[src/rtl/mips_mem_arbiter.sv]
// mips_mem_arbiter
//   Shares one single-port Avalon-style bus memory between the CPU fetch
//   port and the data load/store port. Data has priority. A starvation
//   counter forces a fetch grant after STARVE_LIMIT consecutive data grants
//   that were made while a fetch was waiting.
//
// Ports
//   clk, reset          : system clock (rising edge), async active-low reset
//   instr_req/addr      : fetch request, held until instr_valid
//   instr_rdata/valid   : fetched word and its one-cycle completion pulse
//   instr_stall         : fetch pending and not completing this cycle
//   data_read/write     : load/store request, held until data_valid
//   data_addr/wdata/byteenable : load/store address, store data, byte lanes
//   data_rdata/valid    : load result and one-cycle completion pulse
//   data_stall          : load/store pending and not completing this cycle
//   mem_*               : bus master side; a transfer completes on a rising
//                         edge where mem_waitrequest is 0
//
// State   | meaning
// --------+---------------------------------------------------------------
// IDLE    | no transfer on the bus; arbitration happens at the next edge
// BUSY_I  | fetch read on the bus, waiting for mem_waitrequest=0
// BUSY_D  | load or store on the bus, waiting for mem_waitrequest=0

module mips_mem_arbiter #(
  parameter int unsigned STARVE_LIMIT = 4
) (
  input  logic        clk,
  input  logic        reset,

  input  logic        instr_req,
  input  logic [31:0] instr_addr,
  output logic [31:0] instr_rdata,
  output logic        instr_valid,
  output logic        instr_stall,

  input  logic        data_read,
  input  logic        data_write,
  input  logic [31:0] data_addr,
  input  logic [31:0] data_wdata,
  input  logic [3:0]  data_byteenable,
  output logic [31:0] data_rdata,
  output logic        data_valid,
  output logic        data_stall,

  output logic [31:0] mem_address,
  output logic        mem_read,
  output logic        mem_write,
  output logic [31:0] mem_writedata,
  output logic [3:0]  mem_byteenable,
  input  logic        mem_waitrequest,
  input  logic [31:0] mem_readdata
);

  localparam logic [3:0] STARVE_MAX = 4'(STARVE_LIMIT);

  typedef enum logic [1:0] {
    IDLE   = 2'd0,
    BUSY_I = 2'd1,
    BUSY_D = 2'd2
  } state_t;

  state_t     state;
  logic [3:0] starve_cnt;

  logic instr_elig;
  logic data_elig;
  logic grant_i;
  logic grant_d;

  // A requester whose valid pulse is high this cycle is still holding its
  // request only because it has not yet seen the completion; mask it.
  assign instr_elig = instr_req & ~instr_valid;
  assign data_elig  = (data_read | data_write) & ~data_valid;

  assign grant_i = instr_elig & (~data_elig | (starve_cnt == STARVE_MAX));
  assign grant_d = data_elig & ~grant_i;

  assign instr_stall = instr_req & ~instr_valid;
  assign data_stall  = (data_read | data_write) & ~data_valid;

  always_ff @(posedge clk or negedge reset) begin
    if (!reset) begin
      state          <= IDLE;
      starve_cnt     <= 4'd0;
      mem_address    <= 32'd0;
      mem_read       <= 1'b0;
      mem_write      <= 1'b0;
      mem_writedata  <= 32'd0;
      mem_byteenable <= 4'd0;
      instr_rdata    <= 32'd0;
      data_rdata     <= 32'd0;
      instr_valid    <= 1'b0;
      data_valid     <= 1'b0;
    end else begin
      instr_valid <= 1'b0;
      data_valid  <= 1'b0;

      unique case (state)
        IDLE: begin
          if (grant_i) begin
            state          <= BUSY_I;
            starve_cnt     <= 4'd0;
            mem_address    <= instr_addr;
            mem_read       <= 1'b1;
            mem_write      <= 1'b0;
            mem_byteenable <= 4'hF;
          end else if (grant_d) begin
            state          <= BUSY_D;
            mem_address    <= data_addr;
            mem_writedata  <= data_wdata;
            mem_byteenable <= data_byteenable;
            // A store wins when both strobes are requested together.
            mem_write      <= data_write;
            mem_read       <= data_read & ~data_write;
            if (!instr_elig) begin
              starve_cnt <= 4'd0;
            end else if (starve_cnt != STARVE_MAX) begin
              starve_cnt <= starve_cnt + 4'd1;
            end
          end
        end

        BUSY_I: begin
          if (!mem_waitrequest) begin
            state       <= IDLE;
            mem_read    <= 1'b0;
            mem_write   <= 1'b0;
            instr_rdata <= mem_readdata;
            instr_valid <= 1'b1;
          end
        end

        BUSY_D: begin
          if (!mem_waitrequest) begin
            state      <= IDLE;
            mem_read   <= 1'b0;
            mem_write  <= 1'b0;
            data_valid <= 1'b1;
            if (mem_read) begin
              data_rdata <= mem_readdata;
            end
          end
        end

        default: begin
          state <= IDLE;
        end
      endcase
    end
  end

endmodule
[config.mk]
export PLATFORM = ihp-sg13g2
export DESIGN_NAME = mips_mem_arbiter
export DESIGN_NICKNAME = d
export VERILOG_FILES = /design/src/rtl/mips_mem_arbiter.sv
export SDC_FILE = /design/constraint.sdc
export NUM_CORES = 1
export LEC_CHECK = 0
export BUFFER_PORTS_ARGS = -buffer_cell sg13g2_buf_2
export CAP_MARGIN = 20
export CORE_MARGIN = 35
export CORE_UTILIZATION = 53
export DETAILED_ROUTE_END_ITERATION = 10
export MAX_ROUTING_LAYER = Metal4
export PLACE_DENSITY = 0.95
export REMOVE_ABC_BUFFERS = 1
export SKIP_LAST_GASP = 1
export SYNTH_ARGS = -nofsm -noshare
export SYNTH_HDL_FRONTEND = slang
export SYNTH_SLANG_ARGS = --single-unit
[constraint.sdc]
create_clock -name clk -period 2.6 [get_ports clk]
set_input_delay 0.52 -clock clk [delete_from_list [all_inputs] [get_ports clk]]
set_output_delay 0.52 -clock clk [all_outputs]
set_load 0.03 [all_outputs]
; ---- Yosys cells after proc, flatten, opt, wreduce, memory -nomap -nowiden
; Index checks and enable logic that the tools add are counted.
[classes]
n_addsub = 1
eq_ne = 7
mux = 22
n_bitwise = 13
n_reduce_logical = 11
[op_table]
columns = operator, n
row1 = $mux W32, 2
row2 = $mux W4, 6
row3 = $reduce_and A3 Y1, 4
row4 = $mux W1, 8
row5 = $mux W2, 3
row6 = $not A1 Y1, 6
row7 = $reduce_and A2 Y1, 3
row8 = $and A1 B1 Y1, 5
row9 = $add A4 B1 Y4 const B, 1
row10 = $eq A4 B3 Y1 const B, 1
row11 = $ne A4 B3 Y1 const B, 1
row12 = $pmux W1 S2, 2
row13 = $pmux W2 S2, 1
row14 = $reduce_bool A2 Y1, 2
row15 = $ne A3 B1 Y1 const B, 1
row16 = $ne A3 B3 Y1 const B, 1
row17 = $eq A2 B1 Y1 const B, 1
row18 = $eq A2 B2 Y1 const B, 1
row19 = $logic_not A2 Y1, 1
row20 = $ne A2 B2 Y1 const B, 1
row21 = $or A1 B1 Y1, 2
row22 = $reduce_or A2 Y1, 1
[totals]
regBits = 142
inputBits = 138
wordCells = 65

; ---- Logic depth before layout (Yosys ltp)
; Gate-level depths: netlist (run 1).
[logic_depth]
word_depth = 10
mapped_depth = 8
ltp_nobuf = 5

; ---- Least setup slack after synthesis (run 1)
; Ideal clock, no wire load.
[synth_timing]
kind = input to register
from = input port instr_req
to = register mem_writedata[10]
t_arrival_ns = 1.247
required_ns = 2.478
path_slack_ns = 1.231
path_stages = 6
n_path_buf = 2
path_cell_list = nor2b_2 nand3_1 nand3_1 buf_8 buf_8 mux2_1
[synth_via]
elab_chain_cells = 5
[synth_lines]
columns = element, line_no
row1 = from (decl), 31  ; input logic instr_req,
row2 = $and A1 B1 Y1 *, 73  ; assign instr_elig = instr_req & ~instr_valid;
row3 = $and A1 B1 Y1 *, 76  ; assign grant_i = instr_elig & (~data_elig | (starve_cnt == STARVE_MAX));
row4 = $not A1 Y1 (no line) *, --
row5 = $and A1 B1 Y1, 77  ; assign grant_d = data_elig & ~grant_i;
row6 = $reduce_and A3 Y1 (no line) *, --
row7 = to (signal assigned), 111  ; mem_writedata <= data_wdata;
row8 = to (decl), 49  ; output logic [31:0] mem_writedata,
; Mark *: on every way between the ends. The rest lies on a longest branch, timed or not.
; A chain may end at the register's enable or synchronous reset.

; ---- Worst setup path in the final report (run 1)
[layout_timing]
from = input port data_read
to = register mem_address[31]
[layout_via]
elab_chain_cells = 9
elab_cells_between_ends = 10
[layout_lines]
columns = element, line_no
row1 = from (decl), 37  ; input logic data_read,
row2 = $or A1 B1 Y1 *, 74  ; assign data_elig = (data_read | data_write) & ~data_valid;
row3 = $and A1 B1 Y1 *, 74
row4 = $not A1 Y1, 76
row5 = $or A1 B1 Y1, 76
row6 = $and A1 B1 Y1, 76
row7 = $not A1 Y1 (no line), --
row8 = $and A1 B1 Y1, 77
row9 = $reduce_bool A2 Y1 (no line), --
row10 = $reduce_and A2 Y1 (no line), --
row11 = to (signal assigned), 104  ; mem_address <= instr_addr;
row12 = to (signal assigned), 110  ; mem_address <= data_addr;
row13 = to (decl), 46  ; output logic [31:0] mem_address,
; Marked as above.

==> results.md, run 1 <==
Global routing:
- The most used routing layer in global routing is Metal2.
- The number of antenna violations at the first check in global routing is 0.
- The Metal2 routing resource usage after global routing is 21.1%.
- For this run the aggregate overflow at the end of global routing stands at 0.
- In the global route stage, Metal4 resource usage came out at 0%.
- The global routing usage on Metal3 is about 15%.
- The global-route usage over all layers is 12.3%.
- Entering global routing, the biggest net connects 17 pins.
- The number of global-route vias before repair is roughly 5100.
- The first global-routing pass estimated 43900 um of wire.

Setup path:
- The data arrival time at the worst-slack endpoint is ~1.8 ns.
- The highest net fanout along the worst path is 8.
- The worst register-to-register path begins at data_valid.
- The kind of end point of the critical path is a flop.
- The worst setup path is launched from an input port.
- The worst path required time is around 2.8 ns.
- The start point of the critical path is data_read.
- The type of the worst setup path is input port to flop.

Place:
- After detailed placement, the total cell area comes to 13300 sq um.
- The number of buffers added on ports is between 200 and 300.
- In this run, placement finished with an instance count of ~770.
- Routability-driven placement finished with a final weighted congestion of roughly 0.80.
- The setup slack at placement is between 0.6 and 0.7 ns.
- After legalization and detailed placement, the total HPWL measured 25700 um.

Synthesis:
- The most common flop cell mapped by yosys is sg13g2_dfrbpq_1.
- Counting flops and latches in the post-synthesis netlist gives 142.
- The mean instance size in the synthesized netlist is 23.6 sq um.
- Sequential cells were found to cover 63.9% of the synthesized design area.
- The number of warnings printed during yosys synthesis is 1.
- The portion of synthesized cell area occupied by the leading cell type is 63.9%.
- In the post-synthesis netlist, the cell with the most instances is sg13g2_dfrbpq_1.
- The commonest cells after synthesis are 142 x sg13g2_dfrbpq_1, 97 x sg13g2_mux2_1, 41 x sg13g2_a21oi_1.
- The cell accounting for the most synthesized area is sg13g2_dfrbpq_1.
- Yosys attributes the largest share of cell area to sg13g2_dfrbpq_1 64%, sg13g2_mux2_1 16%, sg13g2_buf_8 4.1%.
- The number of distinct standard cells referenced by the synthesized netlist is 26.
- Synthesis produced a netlist whose cell count is 461.
- The synthesized netlist occupies a cell area of ~11000 sq um.

Timing:
- The worst clock skew is 0.00399 ns.
- The final count of negative-setup-slack endpoints is 0.
- The final number of max-transition violations was 0.
- Setup repair after global routing left no endpoint under its margin.
- The clock period minus worst slack is 1.57 ns.
- At the pin with the least slew margin, the transition time is around 0.43 ns.
- The final period utilization is 60.3%.
- The headroom to the max-slew limit is 82.8%.
- The smallest hold slack is just under 0.3 ns.
- The achievable frequency is 638 MHz.
- The final worst-path setup slack is about 1.0 ns.
- The max-fanout violation count is 1.
- The hold violation total from the final report was 0.
- For the final routed database, the setup TNS stands at 0 ns.

Die:
- The placeable core region is about 20000 sq um.
- The floorplan has 37 rows.
- The design received a total of 0 well taps at floorplan.
- The die is ~210 um wide.
- The die is ~210 um tall.
- The I/O pin total is 276.
- The initial utilization of the core area, before any placement, comes to a little over half.
- The floorplan die area is approximately 46000 sq um.

Clocking:
- The number of hold buffers added after CTS was 0.
- The clock edge transition at the registers on the reported setup and hold paths is about 0.020 ns.
- The number of buffers created by CTS is 49.
- CTS placed an instance of sg13g2_buf_8 at the clock tree root.
- After clock tree synthesis, the repair step resized 0 gates.
- In this run the deepest clock path goes through 3 buffers.
- The number of levels in the clock H-tree is 5.
- For this design, the sink count on the clock tree is 142.
- The latest clock arrival within the worst-skew pair is between 0.3 and 0.4 ns.
- The number of buffers inserted by post-CTS setup repair is 0.
- TritonCTS built the clock tree.

Finish:
- The proportion of layout cells with a drive suffix above 1 is around two fifths.
- In the final layout, the multi-input gates occupy approximately 3200 sq um.
- The count of non-filler cells in the finished layout is 829.
- The number of filler cells placed in the layout is 781.
- The area growth from synthesis to layout is 36.4%.
- Summing all flip-flop and latch instances after layout gives 6960 sq um.
- The antenna diode count is 0.
- The final net count is 955.
- The final core utilization is ~74%.
- The final non-filler cell area is roughly 15000 sq um.

Power:
- The analysis attributes to cell leakage a power of roughly 460 nW.
- The power per standard cell area is about 730 nW/um^2.
- The maximum ir drop on the vdd rail is about 12000 uV.
- Overall power consumption after layout is estimated at between 10 and 15 mW.

Detailed routing:
- The detail-routed net length per standard cell is around 38 um.
- Once detail routing completed, the nets flagged for antenna violations numbered 0.
- The total detailed-routing wirelength is approximately 31000 um.
- The number of vias in the routed layout is between 4000 and 5000.
- For this block, the initial DRC count from the detailed router was between 200 and 300.
- The number of optimization iterations in the first detailed-route pass is 4.
- The post-detailed-route via-to-cell ratio is approximately 5.9.
- In the routed design, unresolved DRC markers number 0.

Hold path:
- The worst hold path begins at mem_byteenable[1].
- The class of the worst hold path is flop to flop.

Job:
- The total of max-cap violations is 0.

Status:
- The flow ran to the end, but the final reports show violations.
- The final reports fail on max-fanout violations.
where the power goes:
part	total (mW)	switching [mW]	internal [mW]
Clock	2.62	0.782	1.84
Sequential	4.84	0.411	4.42
Combinational	3.39	2.05	1.34
Total	10.8	3.24	7.60
final timing paths:
path / endpoint / slack [ns] / cells after the start
setup / recovery: mem_address[31] / 1.03 / 9
hold / removal: mem_byteenable[1] / 0.29 / 2
setup reg to reg: mem_address[31] / 1.13 / 7
hold reg to reg: mem_byteenable[1] / 0.29 / 2
max in group asynchronous: mem_writedata[15] / 1.47 / 4
min in group asynchronous: instr_rdata[8] / 0.43 / 1
state kept, by name, indices dropped and copies added, names as in the netlist:
| name | cells |
|---|---|
| mem_write | 1 |
| mem_writedata | 32 |
| instr_valid | 1 |
| starve_cnt | 4 |
| data_valid | 1 |
| data_rdata | 32 |
| instr_rdata | 32 |
| mem_byteenable | 4 |
| state | 2 |
| mem_address | 32 |
| mem_read | 1 |
placed cells by master, fill, tap and decap left out, types with 2 or more instances in the layout:
cell and instances:
sg13g2_nand2_1 37, sg13g2_nor2_2 2, sg13g2_nor2b_1 3, sg13g2_buf_2 275, sg13g2_buf_16 16, sg13g2_buf_1 60
sg13g2_o21ai_1 6, sg13g2_a21oi_1 41, sg13g2_nor2_1 7, sg13g2_inv_1 53, sg13g2_nor3_1 3, sg13g2_buf_8 33
sg13g2_nor4_1 2, sg13g2_nand2b_1 4, sg13g2_a21o_1 3, sg13g2_a22oi_1 32, sg13g2_mux2_1 97, sg13g2_dfrbpq_1 142
sg13g2_nand3_1 4
critical path, cell delays in order:
cell and delay [ns]:
sg13g2_buf_2 0.06, sg13g2_inv_1 0.05, sg13g2_a21oi_2 0.08, sg13g2_o21ai_1 0.35, sg13g2_buf_1 0.22, sg13g2_buf_1 0.15
sg13g2_buf_1 0.18, sg13g2_a21oi_1 0.07, sg13g2_a22oi_1 0.10
area by class of cell:
type	instances	area share, %
multi-input cells	248	21.2
repair buffers	336	19.8
flip-flops and latches	142	46.8
clock buffers	49	10.1
clock inverters	14	0.513
inverters	40	1.48
kinds of logic after synthesis:
family          after synthesis  synth area share [%]
mux                          97                  16.2
buf+inv                      71                  7.18
simple gates                 67                  5.06
flops                       142                  63.9
compound gates               84                  7.72
per-layer routing:
layer	wire length, um	part of all wire (%)
Metal2	16100	51
Metal3	14800	47
Metal4	553	1.8
Metal5	0	0
(Power assumes the default switching activity.)
==> run 2: changes to the inputs <==
- CORE_UTILIZATION: 53 -> 44
- PLACE_DENSITY: 0.95 -> 0.88
- clock period: 2.6 -> 1.44 ns (I/O delays scaled with it)
==> results.md, run 2 (same netlist as run 1, synthesis figures left out) <==
Setup path:
- The largest stage delay on the critical path is 0.25 ns (was 0.35 ns).
- The critical path's slowest cell is sg13g2_dfrbpq_1 (was sg13g2_o21ai_1).
- The count of buffer and inverter cells on the critical path was 2 (was 5).
- The worst path required time is 1.67 ns (was 2.82 ns).
- The family with the most delay on the worst path is simple AND/OR/NAND/NOR gates (was buffers and inverters).
- The type of the worst setup path is flop to flop (was input port to flop).
- The launching element type of the critical path was a flop (was input port).
- The data arrival time at the worst-slack endpoint is 1.49 ns (was 1.78 ns).
- The kind of end point of the critical path is a flop (unchanged).
- Critical Path, Cell by Cell: nor2_1, a221oi_1, nand2b_1, buf_1, buf_2, nand2_1, a22oi_1 (was buf_2, inv_1, a21oi_2, o21ai_1, buf_1, buf_1, buf_1, a21oi_1, a22oi_1).
- The highest net fanout along the worst path was 8 (unchanged).

Power:
- The internal power was 13.9 mW (was 7.60 mW).
- The part of the total power dissipated in the clock network came to 23.8% (was 24.2%).
- The combinational group share of total power is 32.2% (was 31.3%).
- The share of power burned in registers came to 44.0% (was 44.6%).
- The power per standard cell area came to 1310 nW/um^2 (was 730 nW/um^2).
- The maximum ir drop on the vdd rail came to 17900 uV (was 12100 uV).
- The switching power is 5.88 mW (was 3.24 mW).
- The static power due to leakage is 679 nW (was 464 nW).
- The switching fraction of total power was 29.7% (was 29.9%).

Clocking:
- The CTS root buffer is sg13g2_buf_8 (unchanged).
- The clock tree from TritonCTS is done (unchanged).
- The number of levels in the clock H-tree is 5 (unchanged).
- The number of hold-repair buffers added at the cts stage is 0 (unchanged).
- The number of buffers inserted by post-CTS setup repair was 0 (unchanged).
- The clock edge transition at the registers on the reported setup and hold paths is 0.03 ns (was 0.02 ns).
- The post-cts repair resize count is 0 (unchanged).
- The number of buffers created by CTS was 49 (unchanged).
- The TritonCTS sink count is 142 (unchanged).
- The latest clock arrival within the worst-skew pair came to 0.37 ns (was 0.36 ns).
- The deepest clock path buffer count came to 3 (unchanged).

Finish:
- The proportion of layout cells with a drive suffix above 1 is 42.9% (was 40.2%).
- Commonest non-fill, non-tap cells in the layout: 295 x sg13g2_buf_2, 142 x sg13g2_dfrbpq_1, 97 x sg13g2_mux2_1, 53 x sg13g2_inv_1, 48 x sg13g2_buf_1 (was 275 x sg13g2_buf_2, 142 x sg13g2_dfrbpq_1, 97 x sg13g2_mux2_1, 60 x sg13g2_buf_1, 53 x sg13g2_inv_1).
- The number of filler cells placed in the layout is 1078 (was 781).
- The antenna diode count is 0 (unchanged).
- The final non-filler cell area came to 15200 sq um (was 14900 sq um).
- The area growth from synthesis to layout was 39.3% (was 36.4%).
- The most common cell after layout, fill and taps aside is sg13g2_buf_2 (unchanged).
- The final net count is 973 (was 955).
- The count of non-filler cells in the finished layout is 847 (was 829).

Job:
- The total of max-cap violations was 0 (unchanged).

Detailed routing:
- The post-route DRC violation count is 0 (unchanged).
- The count of routing violations after the opening detailed-route iteration came to 219 (was 298).
- The post-detailed-route via-to-cell ratio came to 5.58 (was 5.89).
- The total detailed-routing wirelength came to 31800 um (was 31400 um).
- The post-route antenna net violation count is 0 (unchanged).
- The number of vias in the routed layout is 4727 (was 4882).
- The number of optimization iterations in the first detailed-route pass is 4 (unchanged).
- The detail-routed net length per standard cell came to 37.5 um (was 37.9 um).

Place:
- The number of buffers added on ports is 275 (unchanged).
- The instance count after placement with tap cells included came to 784 (was 766).
- The cell area after placement is 13600 sq um (was 13300 sq um).
- The placer congestion estimate is 0.757 (was 0.800).
- The HPWL after detailed placement came to 26300 um (was 25700 um).

Global routing:
- The number of global-route vias before repair is 5132 (unchanged).
- The wire length of the first global-routing pass is 43900 um (about the same).
- The number of antenna violations at the first check in global routing was 0 (unchanged).
- The leftover overflow at the end of global routing is 0 (unchanged).
- The global-route usage over all layers was 10.9% (was 12.3%).
- The largest net degree at the start of global routing is 17 (unchanged).

Timing:
- The final number of max-transition violations is 0 (unchanged).
- The final period utilization is between 80% and 90%.
- Unrepaired setup endpoints after global routing: no (unchanged).
- The hold violation total from the final report is 0 (unchanged).
- The worst clock skew is 0.00965 ns (was 0.00399 ns).
- The setup total negative slack came to 0 ns (unchanged).
- The max-fanout violation count came to 1 (unchanged).
- The transition time at the pin with the least slew margin is 0.247 ns (was 0.431 ns).
- The achievable frequency is roughly 790 MHz.
- The headroom to the max-slew limit is 90.1% (was 82.8%).
- The final count of negative-setup-slack endpoints came to 0 (unchanged).
- The clock period minus worst slack is 1.26 ns.

Die:
- The floorplan die area came to 51700 sq um (was 45500 sq um).
- The initial standard-cell utilization of the core is 45.9% (was 54.4%).
- The I/O pin total is 276 (unchanged).
- The placeable core region is 23700 sq um (was 20000 sq um).
- The tap cell count is 0 (unchanged).
- The row count was 40 (was 37).
- The overall die height is 227 um (was 213 um).
- The die span in x is 227 um (was 213 um).

Hold path:
- The class of the worst hold path is input port to flop (was flop to flop).

Status:
- Violations in the final reports: max-fanout violations (unchanged).
- Outcome: finished, violations left (unchanged).
## run 2: cell types whose count changed in the layout (fill, tap and decap cells not counted), sizes merged
cell | previous run | this run
buf | 385 | 403
## run 2: per-stage QoR
stage / setup slack (ns) / utilization (%) / total power [mW] / hold slack, ns
after CTS: 0.188 / 63.9 / 19.9 / 0.0633
after floorplan: -1.25 / - / 12.4 / 0.291
after global routing: 0.110 / 63.9 / 20.6 / 0.0423
after detailed placement: 0.111 / 57.3 / 15.1 / 0.285
final: 0.176 / 63.9 / 19.8 / 0.0792
after global placement: 0.176 / 57.3 / 14.9 / 0.277
## run 2: power by group through the flow
stage | combinational [mW] | sequential, mW | clock [mW]
2_1_floorplan | 2.19 | 10.3 | 0
3_3_place_gp | 6.26 | 8.65 | 0
3_5_place_dp | 6.40 | 8.72 | 0
4_1_cts | 6.43 | 8.71 | 4.77
5_1_grt | 6.79 | 8.85 | 4.98
6_report | 6.38 | 8.71 | 4.72
## run 2: area by class of cell
type	count	area, sq um	area share, %
clock buffer	49	1500	9.91
timing repair buffer	354	3270	21.5
clock inverter	14	76.2	0.502
sequential	142	6960	45.8
multi-input combinational	248	3150	20.8
inverter	40	220	1.45
## run 2: path summary, 6_finish.rpt
check	start	end	slack [ns]	depth (start not counted)
worst max-delay path	starve_cnt[0]	mem_address[19]	0.18	7
worst max register to register	starve_cnt[0]	mem_address[19]	0.18	7
max in group asynchronous	reset	mem_writedata[26]	0.78	4
worst min register to register	mem_byteenable[2]	mem_byteenable[2]	0.29	2
min in group asynchronous	reset	data_rdata[30]	0.17	1
worst min-delay path	mem_waitrequest	data_valid	0.08	2
## run 2: metal layers
layer | wire length [um] | part of all wire (%) | GRT usage [%] | up-vias
Metal2 | 17400 | 55 | 19.4 | 2190
Metal1 | - | - | - | 2465
Metal5 | 0 | 0 | - | -
Metal3 | 14100 | 44 | 12.7 | 72
Metal4 | 325 | 1.0 | 0 | 0
==> run 3: changes to the inputs <==
- CTS_CLUSTER_SIZE: default -> 6
- PLACE_DENSITY: 0.88 -> 0.81
==> results.md, run 3 (same netlist as run 1, synthesis figures left out) <==
Status:
- Outcome: finished, violations left (unchanged).
- Violations in the final reports: max-fanout violations (unchanged).

Timing:
- The final count of negative-setup-slack endpoints is 0 (unchanged).
- The transition time at the pin with the least slew margin is 0.238 ns (was 0.247 ns).
- Unrepaired setup endpoints after global routing: no (unchanged).
- The clock period minus worst slack is 1.30 ns (was 1.26 ns).
- The achievable frequency was 771 MHz (was 791 MHz).
- The final number of max-transition violations is 0 (unchanged).
- The setup total negative slack is 0 ns (unchanged).
- The hold violation total from the final report is 0 (unchanged).
- The worst clock skew is 0.00721 ns (was 0.00965 ns).
- The final worst-path setup slack was 0.143 ns (was 0.176 ns).
- The max-fanout violation count is 1 (unchanged).
- The headroom to the max-slew limit is 90.5% (was 90.1%).
- The final period utilization is 90.1% (was 87.8%).

Finish:
- The final non-filler cell area is 15100 sq um (was 15200 sq um).
- The number of filler cells placed in the layout is 1083 (was 1078).
- Commonest non-fill, non-tap cells in the layout: 287 x sg13g2_buf_2, 142 x sg13g2_dfrbpq_1, 97 x sg13g2_mux2_1, 56 x sg13g2_buf_1, 53 x sg13g2_inv_1 (was 295 x sg13g2_buf_2, 142 x sg13g2_dfrbpq_1, 97 x sg13g2_mux2_1, 53 x sg13g2_inv_1, 48 x sg13g2_buf_1).
- The final net count is 972 (was 973).
- The area growth from synthesis to layout was 38.9% (was 39.3%).
- The final core utilization is 63.8% (was 63.9%).
- The antenna diode count is 0 (unchanged).
- The proportion of layout cells with a drive suffix above 1 was 42.0% (was 42.9%).
- The most common cell after layout, fill and taps aside is sg13g2_buf_2 (unchanged).

Detailed routing:
- The detailed-routing wirelength on Metal2 was 15800 um (was 17400 um).
- The number of vias in the routed layout is 4796 (was 4727).
- The post-route antenna net violation count came to 0 (unchanged).
- The Metal3 routed wirelength was 15100 um (was 14100 um).
- The routed length on Metal4 is 278 um (was 325 um).
- The total detailed-routing wirelength is 31100 um (was 31800 um).
- The count of routing violations after the opening detailed-route iteration was 189 (was 219).
- The post-route DRC violation count is 0 (unchanged).
- The number of optimization iterations in the first detailed-route pass is 4 (unchanged).
- The post-detailed-route via-to-cell ratio came to 5.67 (was 5.58).
- The detail-routed net length per standard cell is 36.8 um (was 37.5 um).

Clocking:
- The latest clock arrival within the worst-skew pair was 0.37 ns (about the same).
- The clock edge transition at the registers on the reported setup and hold paths was 0.03 ns (about the same).
- The TritonCTS sink count is 142 (unchanged).
- The number of levels in the clock H-tree came to 5 (unchanged).
- The deepest clock path buffer count is 3 (unchanged).
- The clock tree from TritonCTS is done (unchanged).
- The CTS root buffer was sg13g2_buf_8 (unchanged).
- The number of buffers created by CTS is 49 (unchanged).

Global routing:
- The number of global-route vias before repair is 5187 (was 5132).
- The number of antenna violations at the first check in global routing is 0 (unchanged).
- The largest net degree at the start of global routing was 17 (unchanged).
- The global-route usage over all layers is 10.7% (was 10.9%).
- The wire length of the first global-routing pass is 43400 um (was 43900 um).
- The leftover overflow at the end of global routing is 0 (unchanged).

Power:
- The maximum ir drop on the vdd rail is 30600 uV (was 17900 uV).
- The power per standard cell area is 1300 nW/um^2 (was 1310 nW/um^2).
- The static power due to leakage is 682 nW (was 679 nW).

Setup path:
- The launching element type of the critical path is a flop (unchanged).
- Critical Path, Cell by Cell: nor2b_1, a221oi_1, nor2b_2, buf_4, buf_1, a21oi_1, a22oi_1 (was nor2_1, a221oi_1, nand2b_1, buf_1, buf_2, nand2_1, a22oi_1).
- The highest net fanout along the worst path is 8 (unchanged).
- The type of the worst setup path was flop to flop (unchanged).
- The worst path required time came to 1.68 ns (was 1.67 ns).
- The largest stage delay on the critical path was 0.23 ns (was 0.25 ns).
- The data arrival time at the worst-slack endpoint is 1.53 ns (was 1.49 ns).
- The kind of end point of the critical path is a flop (unchanged).
- The critical path's slowest cell is sg13g2_dfrbpq_1 (unchanged).

Die:
- The tap cell count is 0 (unchanged).
- The floorplan die area is 51700 sq um (unchanged).
- The overall die height is 227 um (unchanged).
- The die span in x is 227 um (unchanged).
- The placeable core region came to 23700 sq um (unchanged).
- The row count is 40 (unchanged).
- The initial standard-cell utilization of the core came to 45.9% (unchanged).
- The I/O pin total is 276 (unchanged).

Hold path:
- The class of the worst hold path is input port to flop (unchanged).

Place:
- The number of buffers added on ports is 275 (unchanged).
- The placer congestion estimate is 0.774 (was 0.757).
- The setup slack at placement is 0.0148 ns (was 0.111 ns).
- The HPWL after detailed placement is 26200 um (was 26300 um).
- The cell area after placement is 13500 sq um (was 13600 sq um).

Job:
- The total of max-cap violations is 0 (unchanged).
[run 3: changes by cell type in the layout (fill, tap and decap cells not counted)]
cell | previous run | this run
sg13g2_buf_4 | 2 | 3
sg13g2_nor2b_2 | 1 | 2
sg13g2_buf_1 | 48 | 56
sg13g2_buf_2 | 295 | 287
sg13g2_buf_8 | 42 | 40
sg13g2_nor2b_1 | 3 | 2
[run 3: power breakdown]
part | switching (mW) | internal [mW] | total [mW]
Clock | 1.40 | 3.32 | 4.72
Sequential | 0.702 | 7.99 | 8.69
Combinational | 3.74 | 2.58 | 6.31
[run 3: path summary, 6_finish.rpt]
check	from	end	slack (ns)	depth (start not counted)
max	starve_cnt[2]	mem_address[13]	0.14	7
min	data_addr[17]	mem_address[17]	0.09	3
max reg2reg	starve_cnt[2]	mem_address[13]	0.14	7
min reg2reg	mem_byteenable[0]	mem_byteenable[0]	0.29	2
max in group asynchronous	reset	instr_rdata[4]	0.81	3
min in group asynchronous	reset	data_rdata[17]	0.19	1
[run 3: repair_timing]
item,CTS,global route
setup endpoints to repair,0,8
hold buffers,0,0
setup buffers,0,0
resized for setup,0,1
[run 3: layout make-up]
cell class	instances	area, sq um	share of cell area [%]
inverters	40	220	1.45
repair buffers	353	3220	21.3
clock inverters	14	76.2	0.504
flip-flops and latches	142	6960	46.0
multi-input cells	248	3160	20.9
clock buffers	49	1500	9.94
[run 3: critical path: cells and delay by family (launching register included)]
| family | cells | cell delay [ns] |
|---|---|---|
| AND/OR/NAND/NOR | 2 | 0.29 |
| AO/OA/AOI/OAI | 3 | 0.34 |
| buffers and inverters | 2 | 0.31 |
| flip-flops | 1 | 0.23 |
[run 3: per-layer routing]
layer | GRT usage [%] | part of all wire, %
Metal2 | 17.9 | 51
Metal3 | 13.5 | 48
Metal4 | 0 | 0.89
Metal5 | - | 0
[run 3: per-stage QoR]
step | hold WS (ns) | power (mW) | instances
after floorplan | 0.291 | 12.4 | 430
after global placement | 0.279 | 14.9 | 783
after detailed placement | 0.283 | 15.1 | 783
after CTS | 0.0774 | 19.8 | 846
after global routing | 0.0737 | 20.5 | 846
final | 0.0940 | 19.7 | 846
